==> config.mk <==
export PLATFORM = asap7
export DESIGN_NAME = rv32im_muldiv_seq
export DESIGN_NICKNAME = d
export VERILOG_FILES = /design/src/rtl/rv32im_muldiv_seq.sv
export SDC_FILE = /design/constraint.sdc
export NUM_CORES = 1
export LEC_CHECK = 0
export BUFFER_PORTS_ARGS = -buffer_cell BUFx4_ASAP7_75t_R
export CAP_MARGIN = 30
export CORE_MARGIN = 1.2
export CORE_UTILIZATION = 40
export CORNER = WC
export DETAILED_ROUTE_END_ITERATION = 7
export PLACE_DENSITY = 0.63
export SKIP_CTS_REPAIR_TIMING = 1
export SYNTH_ARGS = -nofsm -noshare
export SYNTH_HDL_FRONTEND = slang
export SYNTH_SLANG_ARGS = --single-unit
export TNS_END_PERCENT = 50
==> constraint.sdc <==
# times in ps, capacitances in fF
create_clock -name clk_i -period 725 [get_ports clk_i]
set_clock_uncertainty 20 [all_clocks]
set_input_delay 145 -clock clk_i [delete_from_list [all_inputs] [get_ports clk_i]]
set_output_delay 145 -clock clk_i [all_outputs]
set_load 2 [all_outputs]
==> src/rtl/rv32im_muldiv_seq.sv <==
// Multi-cycle RV32M sequencer: one shared 32-step shift-add / restoring-divide engine
// behind request and result valid/ready handshakes.
module rv32im_muldiv_seq #(
    parameter int XLEN = 32,
    parameter int ITER = 32
) (
    input  logic            clk_i,
    input  logic            rst_ni,
    input  logic            md_valid_i,
    output logic            md_ready_o,
    input  logic [4:0]      md_opcode_i,
    input  logic [XLEN-1:0] md_operand_1_i,
    input  logic [XLEN-1:0] md_operand_2_i,
    input  logic            md_kill_i,
    output logic            md_valid_o,
    input  logic            md_ready_i,
    output logic [XLEN-1:0] md_result_o,
    output logic            md_busy_o
);
    localparam logic [4:0] ALU_OPCODE_MUL    = 5'h10;
    localparam logic [4:0] ALU_OPCODE_MULH   = 5'h11;
    localparam logic [4:0] ALU_OPCODE_MULHSU = 5'h12;
    localparam logic [4:0] ALU_OPCODE_MULHU  = 5'h13;
    localparam logic [4:0] ALU_OPCODE_DIV    = 5'h14;
    localparam logic [4:0] ALU_OPCODE_DIVU   = 5'h15;
    localparam logic [4:0] ALU_OPCODE_REM    = 5'h16;
    localparam logic [4:0] ALU_OPCODE_REMU   = 5'h17;
    localparam int CNT_W = $clog2(ITER);

    typedef enum logic [1:0] {IDLE, CALC, FIX, DONE} state_e;

    state_e              state_q;
    logic [4:0]          op_q;
    logic                neg_q, rem_neg_q, sc_q;
    logic [CNT_W-1:0]    cnt_q;
    logic [XLEN-1:0]     mag_q, result_q;
    logic [2*XLEN-1:0]   acc_q;

    // request decode
    logic            is_mul, is_div, sgn1, sgn2, div0, ovf, sc;
    logic [XLEN-1:0] mag1, mag2, sc_res;

    always_comb begin
        is_mul = (md_opcode_i[4:2] == 3'b100);
        is_div = (md_opcode_i[4:2] == 3'b101);
        sgn1   = md_operand_1_i[XLEN-1] &
                 (md_opcode_i == ALU_OPCODE_MULH || md_opcode_i == ALU_OPCODE_MULHSU ||
                  md_opcode_i == ALU_OPCODE_DIV  || md_opcode_i == ALU_OPCODE_REM);
        sgn2   = md_operand_2_i[XLEN-1] &
                 (md_opcode_i == ALU_OPCODE_MULH || md_opcode_i == ALU_OPCODE_DIV ||
                  md_opcode_i == ALU_OPCODE_REM);
        mag1   = sgn1 ? -md_operand_1_i : md_operand_1_i;
        mag2   = sgn2 ? -md_operand_2_i : md_operand_2_i;
        div0   = is_div && (md_operand_2_i == '0);
        ovf    = (md_opcode_i == ALU_OPCODE_DIV || md_opcode_i == ALU_OPCODE_REM) &&
                 (md_operand_1_i == {1'b1, {(XLEN-1){1'b0}}}) && (md_operand_2_i == '1);
        sc     = div0 || ovf || !(is_mul || is_div);
        sc_res = '0;
        if (div0)
            sc_res = (md_opcode_i == ALU_OPCODE_DIV || md_opcode_i == ALU_OPCODE_DIVU) ?
                     '1 : md_operand_1_i;
        else if (ovf)
            sc_res = (md_opcode_i == ALU_OPCODE_DIV) ? {1'b1, {(XLEN-1){1'b0}}} : '0;
    end

    // one engine step: acc holds {hi, multiplier} for mul, {remainder, quotient} for div
    logic [XLEN:0]     mul_sum, rs, diff;
    logic [2*XLEN-1:0] step_d, prod;
    logic [XLEN-1:0]   quo, rem, fix_res;

    always_comb begin
        mul_sum = {1'b0, acc_q[2*XLEN-1:XLEN]} + (acc_q[0] ? {1'b0, mag_q} : '0);
        rs      = acc_q[2*XLEN-1:XLEN-1];
        diff    = rs - {1'b0, mag_q};
        if (op_q[4:2] == 3'b100)
            step_d = {mul_sum, acc_q[XLEN-1:1]};
        else if (rs[XLEN] || !diff[XLEN])
            step_d = {diff[XLEN-1:0], acc_q[XLEN-2:0], 1'b1};
        else
            step_d = {rs[XLEN-1:0], acc_q[XLEN-2:0], 1'b0};

        prod = neg_q ? -acc_q : acc_q;
        quo  = acc_q[XLEN-1:0];
        rem  = acc_q[2*XLEN-1:XLEN];
        case (op_q)
            ALU_OPCODE_MUL:                                        fix_res = prod[XLEN-1:0];
            ALU_OPCODE_MULH, ALU_OPCODE_MULHSU, ALU_OPCODE_MULHU:  fix_res = prod[2*XLEN-1:XLEN];
            ALU_OPCODE_DIV, ALU_OPCODE_DIVU:                       fix_res = neg_q ? -quo : quo;
            default:                                               fix_res = rem_neg_q ? -rem : rem;
        endcase
    end

    always_ff @(posedge clk_i or negedge rst_ni) begin
        if (!rst_ni) begin
            state_q   <= IDLE;
            op_q      <= '0;
            neg_q     <= 1'b0;
            rem_neg_q <= 1'b0;
            sc_q      <= 1'b0;
            cnt_q     <= '0;
            mag_q     <= '0;
            acc_q     <= '0;
            result_q  <= '0;
        end else if (md_kill_i) begin
            state_q <= IDLE;
        end else begin
            case (state_q)
                IDLE: if (md_valid_i) begin
                    op_q      <= md_opcode_i;
                    neg_q     <= sgn1 ^ sgn2;
                    rem_neg_q <= sgn1;
                    cnt_q     <= '0;
                    mag_q     <= is_mul ? mag1 : mag2;
                    acc_q     <= {{XLEN{1'b0}}, is_mul ? mag2 : mag1};
                    sc_q      <= sc;
                    // short-circuit results skip CALC and take the single FIX edge
                    if (sc) begin
                        result_q <= sc_res;
                        state_q  <= FIX;
                    end else begin
                        state_q  <= CALC;
                    end
                end
                CALC: begin
                    acc_q <= step_d;
                    cnt_q <= cnt_q + 1'b1;
                    if (cnt_q == CNT_W'(ITER-1)) state_q <= FIX;
                end
                FIX: begin
                    if (!sc_q) result_q <= fix_res;
                    state_q <= DONE;
                end
                DONE: if (md_ready_i) state_q <= IDLE;
                default: state_q <= IDLE;
            endcase
        end
    end

    assign md_ready_o  = (state_q == IDLE);
    assign md_busy_o   = (state_q != IDLE);
    assign md_valid_o  = (state_q == DONE);
    assign md_result_o = result_q;
endmodule

After elaboration in Yosys (flattened, before gate mapping) --
Index checks and enable logic that the tools add are counted.
Storage, ports and cells: word-level logic and storage cells 103, output and inout port bits 35, flip-flop bits (word level) 143, input bits 74
Operators by class: eq/ne operators 26, mux-type cells 29, bitwise gates (word level) 4, reduce and logical (&&, ||, !) cells 27, $add $sub $neg 8
Operator list (count):
- $mux W32 | 14
- $mux W64 | 4
- $neg A32 Y32 | 4
- $pmux W64 S2 | 1
- $pmux W32 S3 | 1
- $eq A32 B32 Y1 const B | 2
- $neg A64 Y64 | 1
- $pmux W32 S2 | 1
- $eq A5 B5 Y1 const B | 12
- $add A32 B32 Y33 | 1
- $sub A33 B32 Y33 | 1
- $logic_not A32 Y1 | 1
- $logic_or A1 B1 Y1 | 11
- $mux W2 | 5
- $pmux W5 S2 | 1
- $eq A3 B3 Y1 const B | 3
- $reduce_and A3 Y1 | 3
- $pmux W2 S4 | 1
- $ne A3 B2 Y1 const B | 2
- $reduce_bool A2 Y1 | 3
- $add A5 B1 Y5 const B | 1
- $mux W5 | 1
- $reduce_and A5 Y1 | 1
- $eq A2 B2 Y1 const B | 2
- other kinds (12) | 17

Logic depth before layout (Yosys ltp) --
Gate-level depths: netlist (run 1).
word-level depth 10, gate-level depth with buffers 15

Worst setup path before layout (run 1) --
No wires, ideal clock.
kind reg-to-reg, from register mag_q[0], to register acc_q[54], data required time 665.3 ps, arrival time 747.1 ps, slack -81.8 ps, cell stages (with the launch flop) 16, period minus slack after synthesis 806.8 ps, path buffers 3, path through DFFASRHQNx1 -> INVx1 -> AND2x2 -> FAx1 -> MAJx2 -> OA211x2 -> AO21x1 -> AO21x1 -> OA211x2 -> OA21x2 -> BUFx2 -> BUFx2 -> BUFx2 -> AOI211x1 -> AOI211x1 -> OAI22x1
Between the ends: longest elaborated chain between the ends 6
Ends and longest elaborated chain:
- start, declared | RTL line 36 | logic [XLEN-1:0] mag_q, result_q;
- start signal, assigned | RTL line 113 | mag_q <= is_mul ? mag1 : mag2;
- $sub A33 B32 Y33 | RTL line 74 | diff = rs - {1'b0, mag_q};
- $logic_not A1 Y1 | RTL line 77 | else if (rs[XLEN] || !diff[XLEN])
- $logic_or A1 B1 Y1 | RTL line 77
- $mux W64 | RTL line 77
- $mux W64 (*) | RTL line 75 | if (op_q[4:2] == 3'b100)
- $pmux W64 S2 (*) | RTL line 107 | case (state_q)
- end signal, assigned | RTL line 114 | acc_q <= {{XLEN{1'b0}}, is_mul ? mag2 : mag1};
- end signal, assigned | RTL line 125 | acc_q <= step_d;
- end, declared | RTL line 37 | logic [2*XLEN-1:0] acc_q;
Mark *: on every way between the ends. The rest lies on a longest branch, timed or not. A chain may end at the register's enable or synchronous reset.

Worst setup path after layout (run 1) --
from register acc_q[45], to register acc_q[54]
Between the ends: longest elaborated chain between the ends 6
Ends and longest elaborated chain (RTL line):
- $sub A33 B32 Y33 | 74
- $logic_not A1 Y1 | 77
- $logic_or A1 B1 Y1 | 77
- $mux W64 | 77
- $mux W64 (*) | 75
- $pmux W64 S2 (*) | 107
Marked as above.

==> summary.md, run 1 <==
| Metric | Value |
|---|---|
| Status | finished, violations left |
| Failing checks | setup timing |
| Starting Density | 0.405 |
| DR top layer | M5 |
| Syn_area_per_cell | 0.121 um^2 |
| Hold Fails Final Rpt | 0 |
| Reg clk slew, reported paths | 21 ps |
| Max rail drop VDD | 3.09 mV |
| CP Launch Type | flip-flop |
| Row cnt | 97 |
| # DRC | 0 |
| Period Utilization, post-route | 1.00 |
| Setup violators final | 2 |
| Wire length on M2 | 3170 um |
| Routability-driven placement congestion ratio | 0.623 |
| Worst-Skew Late Latency | 125 ps |
| First-pass GRT wire length | 13200 um |
| Worst reg2reg path depth | 11 |
| Total Nets Final | 2789 |
| Wirelength per Cell | 3.11 um |
| Via Count | 25900 |
| DPL Wire Length | 7250 um |
| Setup WS pre-CTS | -51.2 ps |
| Final Max Tran Viols | 0 |
| Minimum clock period | 726 ps |
| Synth Flop Type | DFFASRHQNx1 |
| Commonest cells post-synth | XNOR2x2, AO21x1, BUFx2 |
| CTS Root Buffer Type | BUFx8 |
| Largest net degree at the start of global routing | 71 |
| LEAKAGE | 4050 nW |
| Vias in the first global route | 21800 |
| First drt pass iteration count | 6 |
| Hold Crit Class | in -> async |
| Non-Filler Instances | 2970 |
| Sink Count | 143 |
| Fmax | 1.38 GHz |
| Max stage delay cell, worst path | DFFASRHQNx1 |
| Inserted Diodes | 0 |
| Synth top area cells | DFFASRHQNx1, XNOR2x2, AO21x1, BUFx2, AND2x2 |
| Yosys top cell area share | 0.193 |
| Die height | 28.9 um |
| Drt initial violations | 840 |
| Total GRT Usage | 0.128 |
| Vias/cell | 8.72 |
| CTS tree | done |
| Synth area leader | DFFASRHQNx1 |
| Power density cells | 6690 mW/mm^2 |
| Post-synth cell types | 42 |
| I/O pin cnt | 109 |
| DP Cell Count | 2915 |
| Fill count | 3581 |
| Worst endpoint data arrival time | 783 ps |
| Grt ovf | 0 |
| Final worst slack | -1.29 ps |
| ANT nets after route | 0 |
| M3 WL | 4510 um |
| Ys Warns | 1 |
| Die Width | 28.9 um |
| Synth Instances | 2312 |
| Final non-filler cell area | 327 um^2 |
| CORE AREA | 692 um^2 |
| H-tree Lvls | 4 |
| Placement Cell Area | 316 um^2 |
| Post-Syn Area | 280 um^2 |
| Number of CTS-inserted buffers | 17 |
| Register area share after synthesis | 0.193 |
| Ratio of cells with drive above 1 in the final layout | 0.495 |
| Unrepaired setup endpoints after global routing | yes |
| Asr flop ratio synth | 1.00 |
| Maximum clock insertion buffer count | 2 |
| Worst-Margin Slew | 291 ps |
| Slowest stage delay, CP | 125 ps |
| Crit path capture type | flip-flop |
| Rel. slew slack | 0.0909 |
| Total wire length | 9230 um |
| Port Buffers | 108 |
| M4 WL post-DR | 1310 um |
| Cell Chain, Critical Path | BUFx3, XNOR2x2, AND4x1, AND2x2, AND3x1, AOI221x1, NAND2x1, XNOR2x2, AOI211x1, AOI211x1, OAI22x1 |
| Synthesized flop and latch total | 143 |
| Max-cap violations | 0 |
| Top-count cell post-synth | XNOR2x2 |
| Die footprint | 834 um^2 |
| Maximum fanout along the worst path | 9 |
| Req. time, crit path | 782 ps |
| Area grow syn2layout | 16.7% |
| Critical setup path kind | reg -> reg |
| Setup TNS | -1.54 ps |
[layout by cell type (no fill, tap or decap), drive strengths merged, types with 3 or more instances in the layout]
master and n:
OA22 8, AO211 4, INV 162, MAJ 44
AND2 163, OAI21 33, OA222 9, OAI22 9
NOR2 76, AO22 13, OR3 114, NOR3 8
AND5 27, OR5 28, OA31 4, AO33 10
TIEHI 143, AOI22 7, AO222 26, AO32 22
AND3 88, NAND2 77, AND4 57, AO21 231
OR4 43, AOI211 5, AOI21 55, XNOR2 258
DFFASRHQN 143, CKINVDC 5, OR2 80, OA21 135
AO221 50, OA211 88, BUF 457, NAND3 5
XOR2 34, AOI221 3
[registers in the layout, summed over array words and instances (netlist names)]
signal and count:
op_q 5, neg_q 1, mag_q 32, state_q 2, acc_q 64, md_result_o 32
rem_neg_q 1, cnt_q 5, sc_q 1
[stage by stage]
stage                util  hold slack, ps  total power [mW]
floorplan               -            59.2              1.57
global placement    0.457            69.0              1.88
detailed placement  0.457            69.1              1.89
CTS                 0.468            18.5              2.14
global route        0.473            13.9              2.25
finish              0.473            16.8              2.19
[logic make-up after synthesis]
family,count (synthesis),synth area share
simple gates,766,0.254
compound gates,714,0.289
buf+inv,351,0.0756
xor+xnor,292,0.167
flops,143,0.193
fa+ha+maj,45,0.0213
other cells,1,0.000156
[path summary, 6_finish.rpt]
kind	startpoint	to	slack, ps
worst max-delay path	acc_q[45]$_DFFE_PN0P_	acc_q[54]$_DFFE_PN0P_	-1
worst min-delay path	rst_ni	acc_q[58]$_DFFE_PN0P_	17
min in group clk_i	md_kill_i	state_q[1]$_DFFE_PN0P_	35
worst min register to register	sc_q$_DFFE_PN0P_	sc_q$_DFFE_PN0P_	68
max in group asynchronous	rst_ni	mag_q[31]$_DFFE_PN0P_	477
worst max register to register	acc_q[45]$_DFFE_PN0P_	acc_q[54]$_DFFE_PN0P_	-1
[cell type report]
type | count | area, um^2 | area share
Tie cell | 143 | 6.25 | 0.0191
Clock inverter | 15 | 2.77 | 0.00847
Sequential cell | 143 | 54.2 | 0.166
Tap cell | 243 | 7.09 | 0.0217
Multi-Input combinational cell | 1817 | 206 | 0.630
Inverter | 152 | 6.66 | 0.0204
Clock buffer | 17 | 5.31 | 0.0162
Timing Repair Buffer | 440 | 38.8 | 0.119
[worst max-delay path, delay by kind of cell, from the launching register on]
| family | cells | cell delay [ps] |
|---|---|---|
| flip-flops | 1 | 125 |
| buffers and inverters | 1 | 63 |
| AND/OR/NAND/NOR | 4 | 200 |
| XOR/XNOR | 2 | 125 |
| AO/OA/AOI/OAI | 4 | 145 |
[per-layer routing]
| metal | GRT usage | vias to the layer above |
|---|---|---|
| M2 | 0.295 | 14400 |
| M4 | 0.0432 | 221 |
| M7 | 0 | - |
| M1 | - | 9017 |
| M3 | 0.261 | 2283 |
| M6 | 0 | 0 |
| M5 | 0.0228 | 0 |
[where the power goes]
part / internal (mW) / total (mW) / switching, mW
combinational: 0.825 / 1.60 / 0.766
clock: 0.136 / 0.242 / 0.106
sequential: 0.270 / 0.351 / 0.0808
Power figures use the tool's default switching activity.
==> run 2: changes to the inputs <==
--- a/config.mk
+++ b/config.mk
@@ -7,7 +7,7 @@
 export LEC_CHECK = 0
 export BUFFER_PORTS_ARGS = -buffer_cell BUFx4_ASAP7_75t_R
 export CAP_MARGIN = 30
-export CORE_MARGIN = 1.2
+export CORE_MARGIN = 2
 export CORE_UTILIZATION = 40
 export CORNER = WC
 export DETAILED_ROUTE_END_ITERATION = 7
==> summary.md, run 2 (synthesized netlist as in run 1, its figures left out) <==
| Metric | Value |
|---|---|
| Status | finished, violations left |
| Failing checks | setup timing |
| M4 WL post-DR | 1270 um (-2.8%) |
| Sink Count | 143 (unchanged) |
| Drt initial violations | 600 (-29%) |
| Max-cap violations | 0 (unchanged) |
| Total GRT Usage | 0.114 (-0.0134) |
| Worst endpoint data arrival time | 817 ps (+33 ps) |
| Commonest non-fill, non-tap cells in the layout | BUFx2, XNOR2x2, AO21x1, AND2x2, INVx1 |
| Unrepaired setup endpoints after global routing | yes |
| Die footprint | 929 um^2 (+11%) |
| CP Launch Type | flip-flop |
| Min Hold Slack | 13.6 ps (-3.14 ps) |
| Total wire length | 9200 um (-0.30%) |
| Utilization after layout | 0.469 (-0.00373) |
| Setup WS pre-CTS | -61.5 ps (-10.3 ps) |
| # DRC | 0 (unchanged) |
| Setup violators final | 9 (+7) |
| Most common cell after layout, fill and taps aside | BUFx2 |
| CTS Root Buffer Type | BUFx8 |
| Minimum clock period | 730 ps (+3.62 ps) |
| Internal power | 1.23 mW (+0.13%) |
| Non-Filler Instances | 2961 (-0.30%) |
| Rel. slew slack | 0.0906 (-0.000280) |
| Wire length on M2 | 3180 um (+0.44%) |
| Switching Power | 0.929 mW (-2.5%) |
| Starting Density | 0.405 (unchanged) |
| Reg power frac | 0.162 (about the same) |
| Setup slack, reg-to-reg | -5 ps (-4 ps) |
| Die height | 30.5 um (+5.5%) |
| Worst-Margin Slew | 291 ps (+0.0895 ps) |
| Maximum fanout along the worst path | 8 (-1) |
| Row cnt | 97 (unchanged) |
| Req. time, crit path | 812 ps (+30 ps) |
| Hold Fails Final Rpt | 0 (unchanged) |
| Fmax | 1.37 GHz (-0.50%) |
| Max rail drop VDD | 2.84 mV (-8.1%) |
| Total Nets Final | 2781 (-0.29%) |
| Max reg flops | 64 (unchanged) |
| ANT nets after route | 0 (unchanged) |
| First drt pass iteration count | 4 (-2) |
| DPL Wire Length | 7300 um (+0.61%) |
| Worst r2r src | mag_q[0]$_DFFE_PN0P_ |
| Biggest register | acc_q |
| Area grow syn2layout | 15.8% |
| Maximum clock insertion buffer count | 2 (unchanged) |
| Routability-driven placement congestion ratio | 0.612 (-1.8%) |
| Final worst slack | -4.90 ps (-3.62 ps) |
| Number of CTS-inserted buffers | 17 (unchanged) |
| LEAKAGE | 4030 nW (-0.49%) |
| Clk pwr share | 0.110 (about the same) |
| First-pass GRT wire length | 13200 um (+0.35%) |
| H-tree Lvls | 4 (unchanged) |
| Area occupied by multi-input gates | 205 um^2 (-0.33%) |
| Vias in the first global route | 21900 (+0.30%) |
| Ratio of cells with drive above 1 in the final layout | 0.492 (-0.00314) |
| Crit path capture type | flip-flop |
| Inserted Diodes | 0 (unchanged) |
| Vias/cell | 8.57 (-1.7%) |
| Via Count | 25400 (-2.0%) |
| Hold Crit Class | in -> async |
| Register area | 54.2 um^2 (unchanged) |
| Reg2reg end | acc_q[37]$_DFFE_PN0P_ |
| Period Utilization, post-route | 1.01 (+0.00499) |
| Critical setup path kind | reg -> reg |
| Sw Share | 0.429 (-0.00663) |
| Fill count | 3503 (-2.2%) |
| I/O pin cnt | 109 (unchanged) |
| Power density cells | 6670 mW/mm^2 (-0.24%) |
| Worst-Skew Late Latency | 124 ps (about the same) |
| Final Max Tran Viols | 0 (unchanged) |
| CORE AREA | 692 um^2 (unchanged) |
| M3 WL | 4460 um (-1.0%) |
| Worst reg2reg path depth | 13 (+2) |
| Reg clk slew, reported paths | 19 ps (-3 ps) |
| Pwr Total | 2.17 mW (-1.0%) |
| CTS tree | done |
| Grt ovf | 0 (unchanged) |
| DP Cell Count | 2914 (-0.034%) |
| Port Buffers | 108 (unchanged) |
| Largest net degree at the start of global routing | 65 (-8.5%) |
| Wirelength per Cell | 3.11 um (about the same) |
| Die Width | 30.5 um (+5.5%) |
| Comb power frac | 0.729 (about the same) |
## run 2: per-layer routing
layer | track usage | part of all wire | vias to the layer above
M1 | - | - | 9000
M2 | 0.259 | 0.35 | 14100
M3 | 0.231 | 0.49 | 2085
M4 | 0.0393 | 0.14 | 205
M5 | 0.0265 | 0.030 | 4
M6 | 0 | 0 | 0
M7 | 0 | 0 | -
## run 2: worst max path at each step
stage | start | endpoint | depth (start not counted)
6_report | mag_q[0]$_DFFE_PN0P_ | acc_q[37]$_DFFE_PN0P_ | 13
2_1_floorplan | md_operand_2_i[4] | md_result_o[23]$_DFFE_PN0P_ | 10
4_1_cts | acc_q[0]$_DFFE_PN0P_ | acc_q[63]$_DFFE_PN0P_ | 12
3_3_place_gp | md_operand_2_i[4] | md_result_o[15]$_DFFE_PN0P_ | 11
5_1_grt | mag_q[0]$_DFFE_PN0P_ | acc_q[38]$_DFFE_PN0P_ | 13
3_5_place_dp | md_operand_2_i[4] | md_result_o[23]$_DFFE_PN0P_ | 11
## run 2: through the flow
stage	setup TNS, ps	cell area, um^2
finish	-24.7	325
detailed placement	-1996	316
global placement	-1753	316
CTS	-26.4	323
floorplan	-1397	288
global route	-114	325
## run 2: cell type report
class	instances	share of cell area
Inverter	152	0.0206
Timing Repair Buffer	432	0.117
Multi-Input combinational cell	1817	0.633
Clock buffer	24	0.0194
Tie cell	143	0.0193
Sequential cell	143	0.167
Clock inverter	7	0.00193
Tap cell	243	0.0218
## run 2: worst max-delay path: stages (launching register included)
cell         delay (ps)
DFFASRHQNx1          99
INVx2                21
AND2x4               31
FAx1                 29
MAJx2                53
OA211x2              52
AO21x1               44
AO21x2               51
OA211x2              56
OA21x2               64
BUFx6f               48
AND2x2               35
XNOR2x2              39
AO222x2              63
## run 2: power groups by stage
| stage | Sequential, mW | Clock, mW | Combinational [mW] |
|---|---|---|---|
| 2_1_floorplan | 0.330 | 0 | 1.24 |
| 3_3_place_gp | 0.352 | 0 | 1.53 |
| 3_5_place_dp | 0.354 | 0 | 1.54 |
| 4_1_cts | 0.351 | 0.239 | 1.54 |
| 5_1_grt | 0.355 | 0.246 | 1.63 |
| 6_report | 0.350 | 0.237 | 1.58 |
==> run 3: changes to the inputs <==
--- a/config.mk
+++ b/config.mk
@@ -11,7 +11,7 @@
 export CORE_UTILIZATION = 40
 export CORNER = WC
 export DETAILED_ROUTE_END_ITERATION = 7
-export PLACE_DENSITY = 0.63
+export PLACE_DENSITY = 0.61
 export SKIP_CTS_REPAIR_TIMING = 1
 export SYNTH_ARGS = -nofsm -noshare
 export SYNTH_HDL_FRONTEND = slang
==> constraint.sdc (replaced) <==
# times in ps, capacitances in fF
create_clock -name clk_i -period 870 [get_ports clk_i]
set_clock_uncertainty 20 [all_clocks]
set_input_delay 174 -clock clk_i [delete_from_list [all_inputs] [get_ports clk_i]]
set_output_delay 174 -clock clk_i [all_outputs]
set_load 2 [all_outputs]
==> summary.md, run 3 (synthesized netlist as in run 1, its figures left out) <==
| Metric | Value |
|---|---|
| Status | complete, no violations |
| Reg power frac | 0.180 (+0.018) |
| Area grow syn2layout | 9.65% |
| Drt initial violations | 812 (+35%) |
| Switching Power | 0.760 mW (-18%) |
| Routability-driven placement congestion ratio | 0.636 (+3.9%) |
| Fmax | 1.23 GHz (-11%) |
| Row cnt | 97 (unchanged) |
| CTS tree | done |
| Area occupied by multi-input gates | 205 um^2 (-0.22%) |
| Hold Fails Final Rpt | 0 (unchanged) |
| Rel. slew slack | 0.0558 (-0.0347) |
| Period Utilization, post-route | 0.938 (-0.0687) |
| Most common cell after layout, fill and taps aside | XNOR2x2 |
| Reg clk slew, reported paths | 21 ps (+2 ps) |
| Via Count | 24900 (-2.0%) |
| Final worst slack | 53.9 ps (+58.8 ps) |
| LEAKAGE | 3660 nW (-9.3%) |
| Fill count | 3576 (+2.1%) |
| Number of CTS-inserted buffers | 17 (unchanged) |
| Maximum fanout along the worst path | 10 (+2) |
| First-pass GRT wire length | 13000 um (-1.9%) |
| Biggest register | acc_q |
| Req. time, crit path | 958 ps (+146 ps) |
| Largest net degree at the start of global routing | 83 (+28%) |
| Total GRT Usage | 0.113 (-0.00172) |
| Max rail drop VDD | 2.56 mV (-9.9%) |
| Commonest non-fill, non-tap cells in the layout | XNOR2x2, AO21x1, AND2x2, INVx1 |
| ANT nets after route | 0 (unchanged) |
| Setup TNS | 0 ps (+24.7 ps) |
| Unrepaired setup endpoints after global routing | no |
| Register area | 54.2 um^2 (unchanged) |
| Vias/cell | 8.99 (+4.9%) |
| Die Width | 30.5 um (unchanged) |
| Port Buffers | 108 (unchanged) |
| Total Nets Final | 2585 (-7.0%) |
| Worst endpoint data arrival time | 904 ps (+88 ps) |
| Maximum clock insertion buffer count | 2 (unchanged) |
| First drt pass iteration count | 4 (unchanged) |
| CORE AREA | 692 um^2 (unchanged) |
| Total wire length | 9120 um (-0.88%) |
| Die footprint | 929 um^2 (unchanged) |
| Utilization after layout | 0.445 (-0.0248) |
| Max reg flops | 64 (unchanged) |
| Critical setup path kind | reg -> reg |
| CP Launch Point | acc_q[3]$_DFFE_PN0P_ |
| # DRC | 0 (unchanged) |
| Internal power | 0.969 mW (-21%) |
| Comb power frac | 0.707 (-0.022) |
| Worst r2r src | acc_q[3]$_DFFE_PN0P_ |
| Max-cap violations | 0 (unchanged) |
| Starting Density | 0.405 (unchanged) |
| Setup violators final | 0 (-9) |
| Minimum clock period | 816 ps (+86.2 ps) |
| Ratio of cells with drive above 1 in the final layout | 0.450 (-0.0420) |
| Reg2reg end | md_result_o[4]$_DFFE_PN0P_ |
| Worst-Margin Slew | 302 ps (+11.1 ps) |
| H-tree Lvls | 4 (unchanged) |
| CP Launch Type | flip-flop |
| Sink Count | 143 (unchanged) |
| Die height | 30.5 um (unchanged) |
| Wirelength per Cell | 3.30 um (+6.1%) |
| Clk pwr share | 0.112 (+0.002) |
| Final Max Tran Viols | 0 (unchanged) |
| Setup slack, reg-to-reg | 54 ps (+59 ps) |
| I/O pin cnt | 109 (unchanged) |
| Setup WS pre-CTS | 7.49 ps (+69.0 ps) |
| Sw Share | 0.439 (+0.0101) |
| Grt ovf | 0 (unchanged) |
| Power density cells | 5630 mW/mm^2 (-16%) |
| Hold Crit Class | in -> async |
| Worst reg2reg path depth | 10 (-3) |
| Worst-Skew Late Latency | 123 ps (about the same) |
| Crit path capture type | flip-flop |
| Inserted Diodes | 0 (unchanged) |
| Vias in the first global route | 21000 (-4.2%) |
| CTS Root Buffer Type | BUFx8 |
| Min Hold Slack | 30.9 ps (+17.3 ps) |
| DPL Wire Length | 7100 um (-2.7%) |
run 3: changes by cell type in the layout (fill, tap and decap cells not counted), sizes merged:
cell and delta:
BUF -199, CKINVDC +1, INV +3
run 3: worst max-delay path by stage:
stage / to / depth (start not counted)
floorplan: md_result_o[10]$_DFFE_PN0P_ / 10
finish: md_result_o[4]$_DFFE_PN0P_ / 10
global placement: md_result_o[14]$_DFFE_PN0P_ / 12
CTS: acc_q[53]$_DFFE_PN0P_ / 13
global route: acc_q[53]$_DFFE_PN0P_ / 13
detailed placement: md_result_o[2]$_DFFE_PN0P_ / 12
run 3: stage by stage:
| step | total power [mW] | instances | instance area [um^2] |
|---|---|---|---|
| finish | 1.73 | 2766 | 307 |
| global route | 1.78 | 2766 | 307 |
| CTS | 1.71 | 2766 | 307 |
| detailed placement | 1.52 | 2734 | 300 |
| global placement | 1.51 | 2734 | 300 |
| floorplan | 1.31 | 2454 | 287 |
run 3: critical path, cell delays in order (launching register included):
cell and delay [ps]:
DFFASRHQNx1 114, AND5x1 92, AND3x1 67, AND2x2 60, AND5x1 123, BUFx2 75, AO21x1 38, XNOR2x2 54
AO222x2 74, AO221x1 50, OA21x2 28
run 3: routing by layer:
layer  GRT usage  vias up  wire (um)  share of wire
M1             -     8609          -              -
M3         0.231     2039       4510           0.49
M2         0.265    14000       3300           0.36
M7             0        -          0              0
M5        0.0234        2        242          0.027
M4        0.0262      174       1070           0.12
M6             0        0          0              0
run 3: layout make-up:
class,instances,area share
Inverter,152,0.0216
Multi-Input combinational cell,1817,0.667
Sequential cell,143,0.176
Tie cell,143,0.0203
Timing Repair Buffer,236,0.0692
Clock inverter,11,0.00394
Clock buffer,21,0.0189
Tap cell,243,0.0230
run 3: power groups by stage:
| stage | sequential [mW] | combinational (mW) | clock [mW] |
|---|---|---|---|
| 2_1_floorplan | 0.275 | 1.03 | 0 |
| 4_1_cts | 0.311 | 1.21 | 0.195 |
| 3_5_place_dp | 0.313 | 1.20 | 0 |
| 6_report | 0.313 | 1.23 | 0.194 |
| 3_3_place_gp | 0.312 | 1.20 | 0 |
| 5_1_grt | 0.317 | 1.26 | 0.202 |
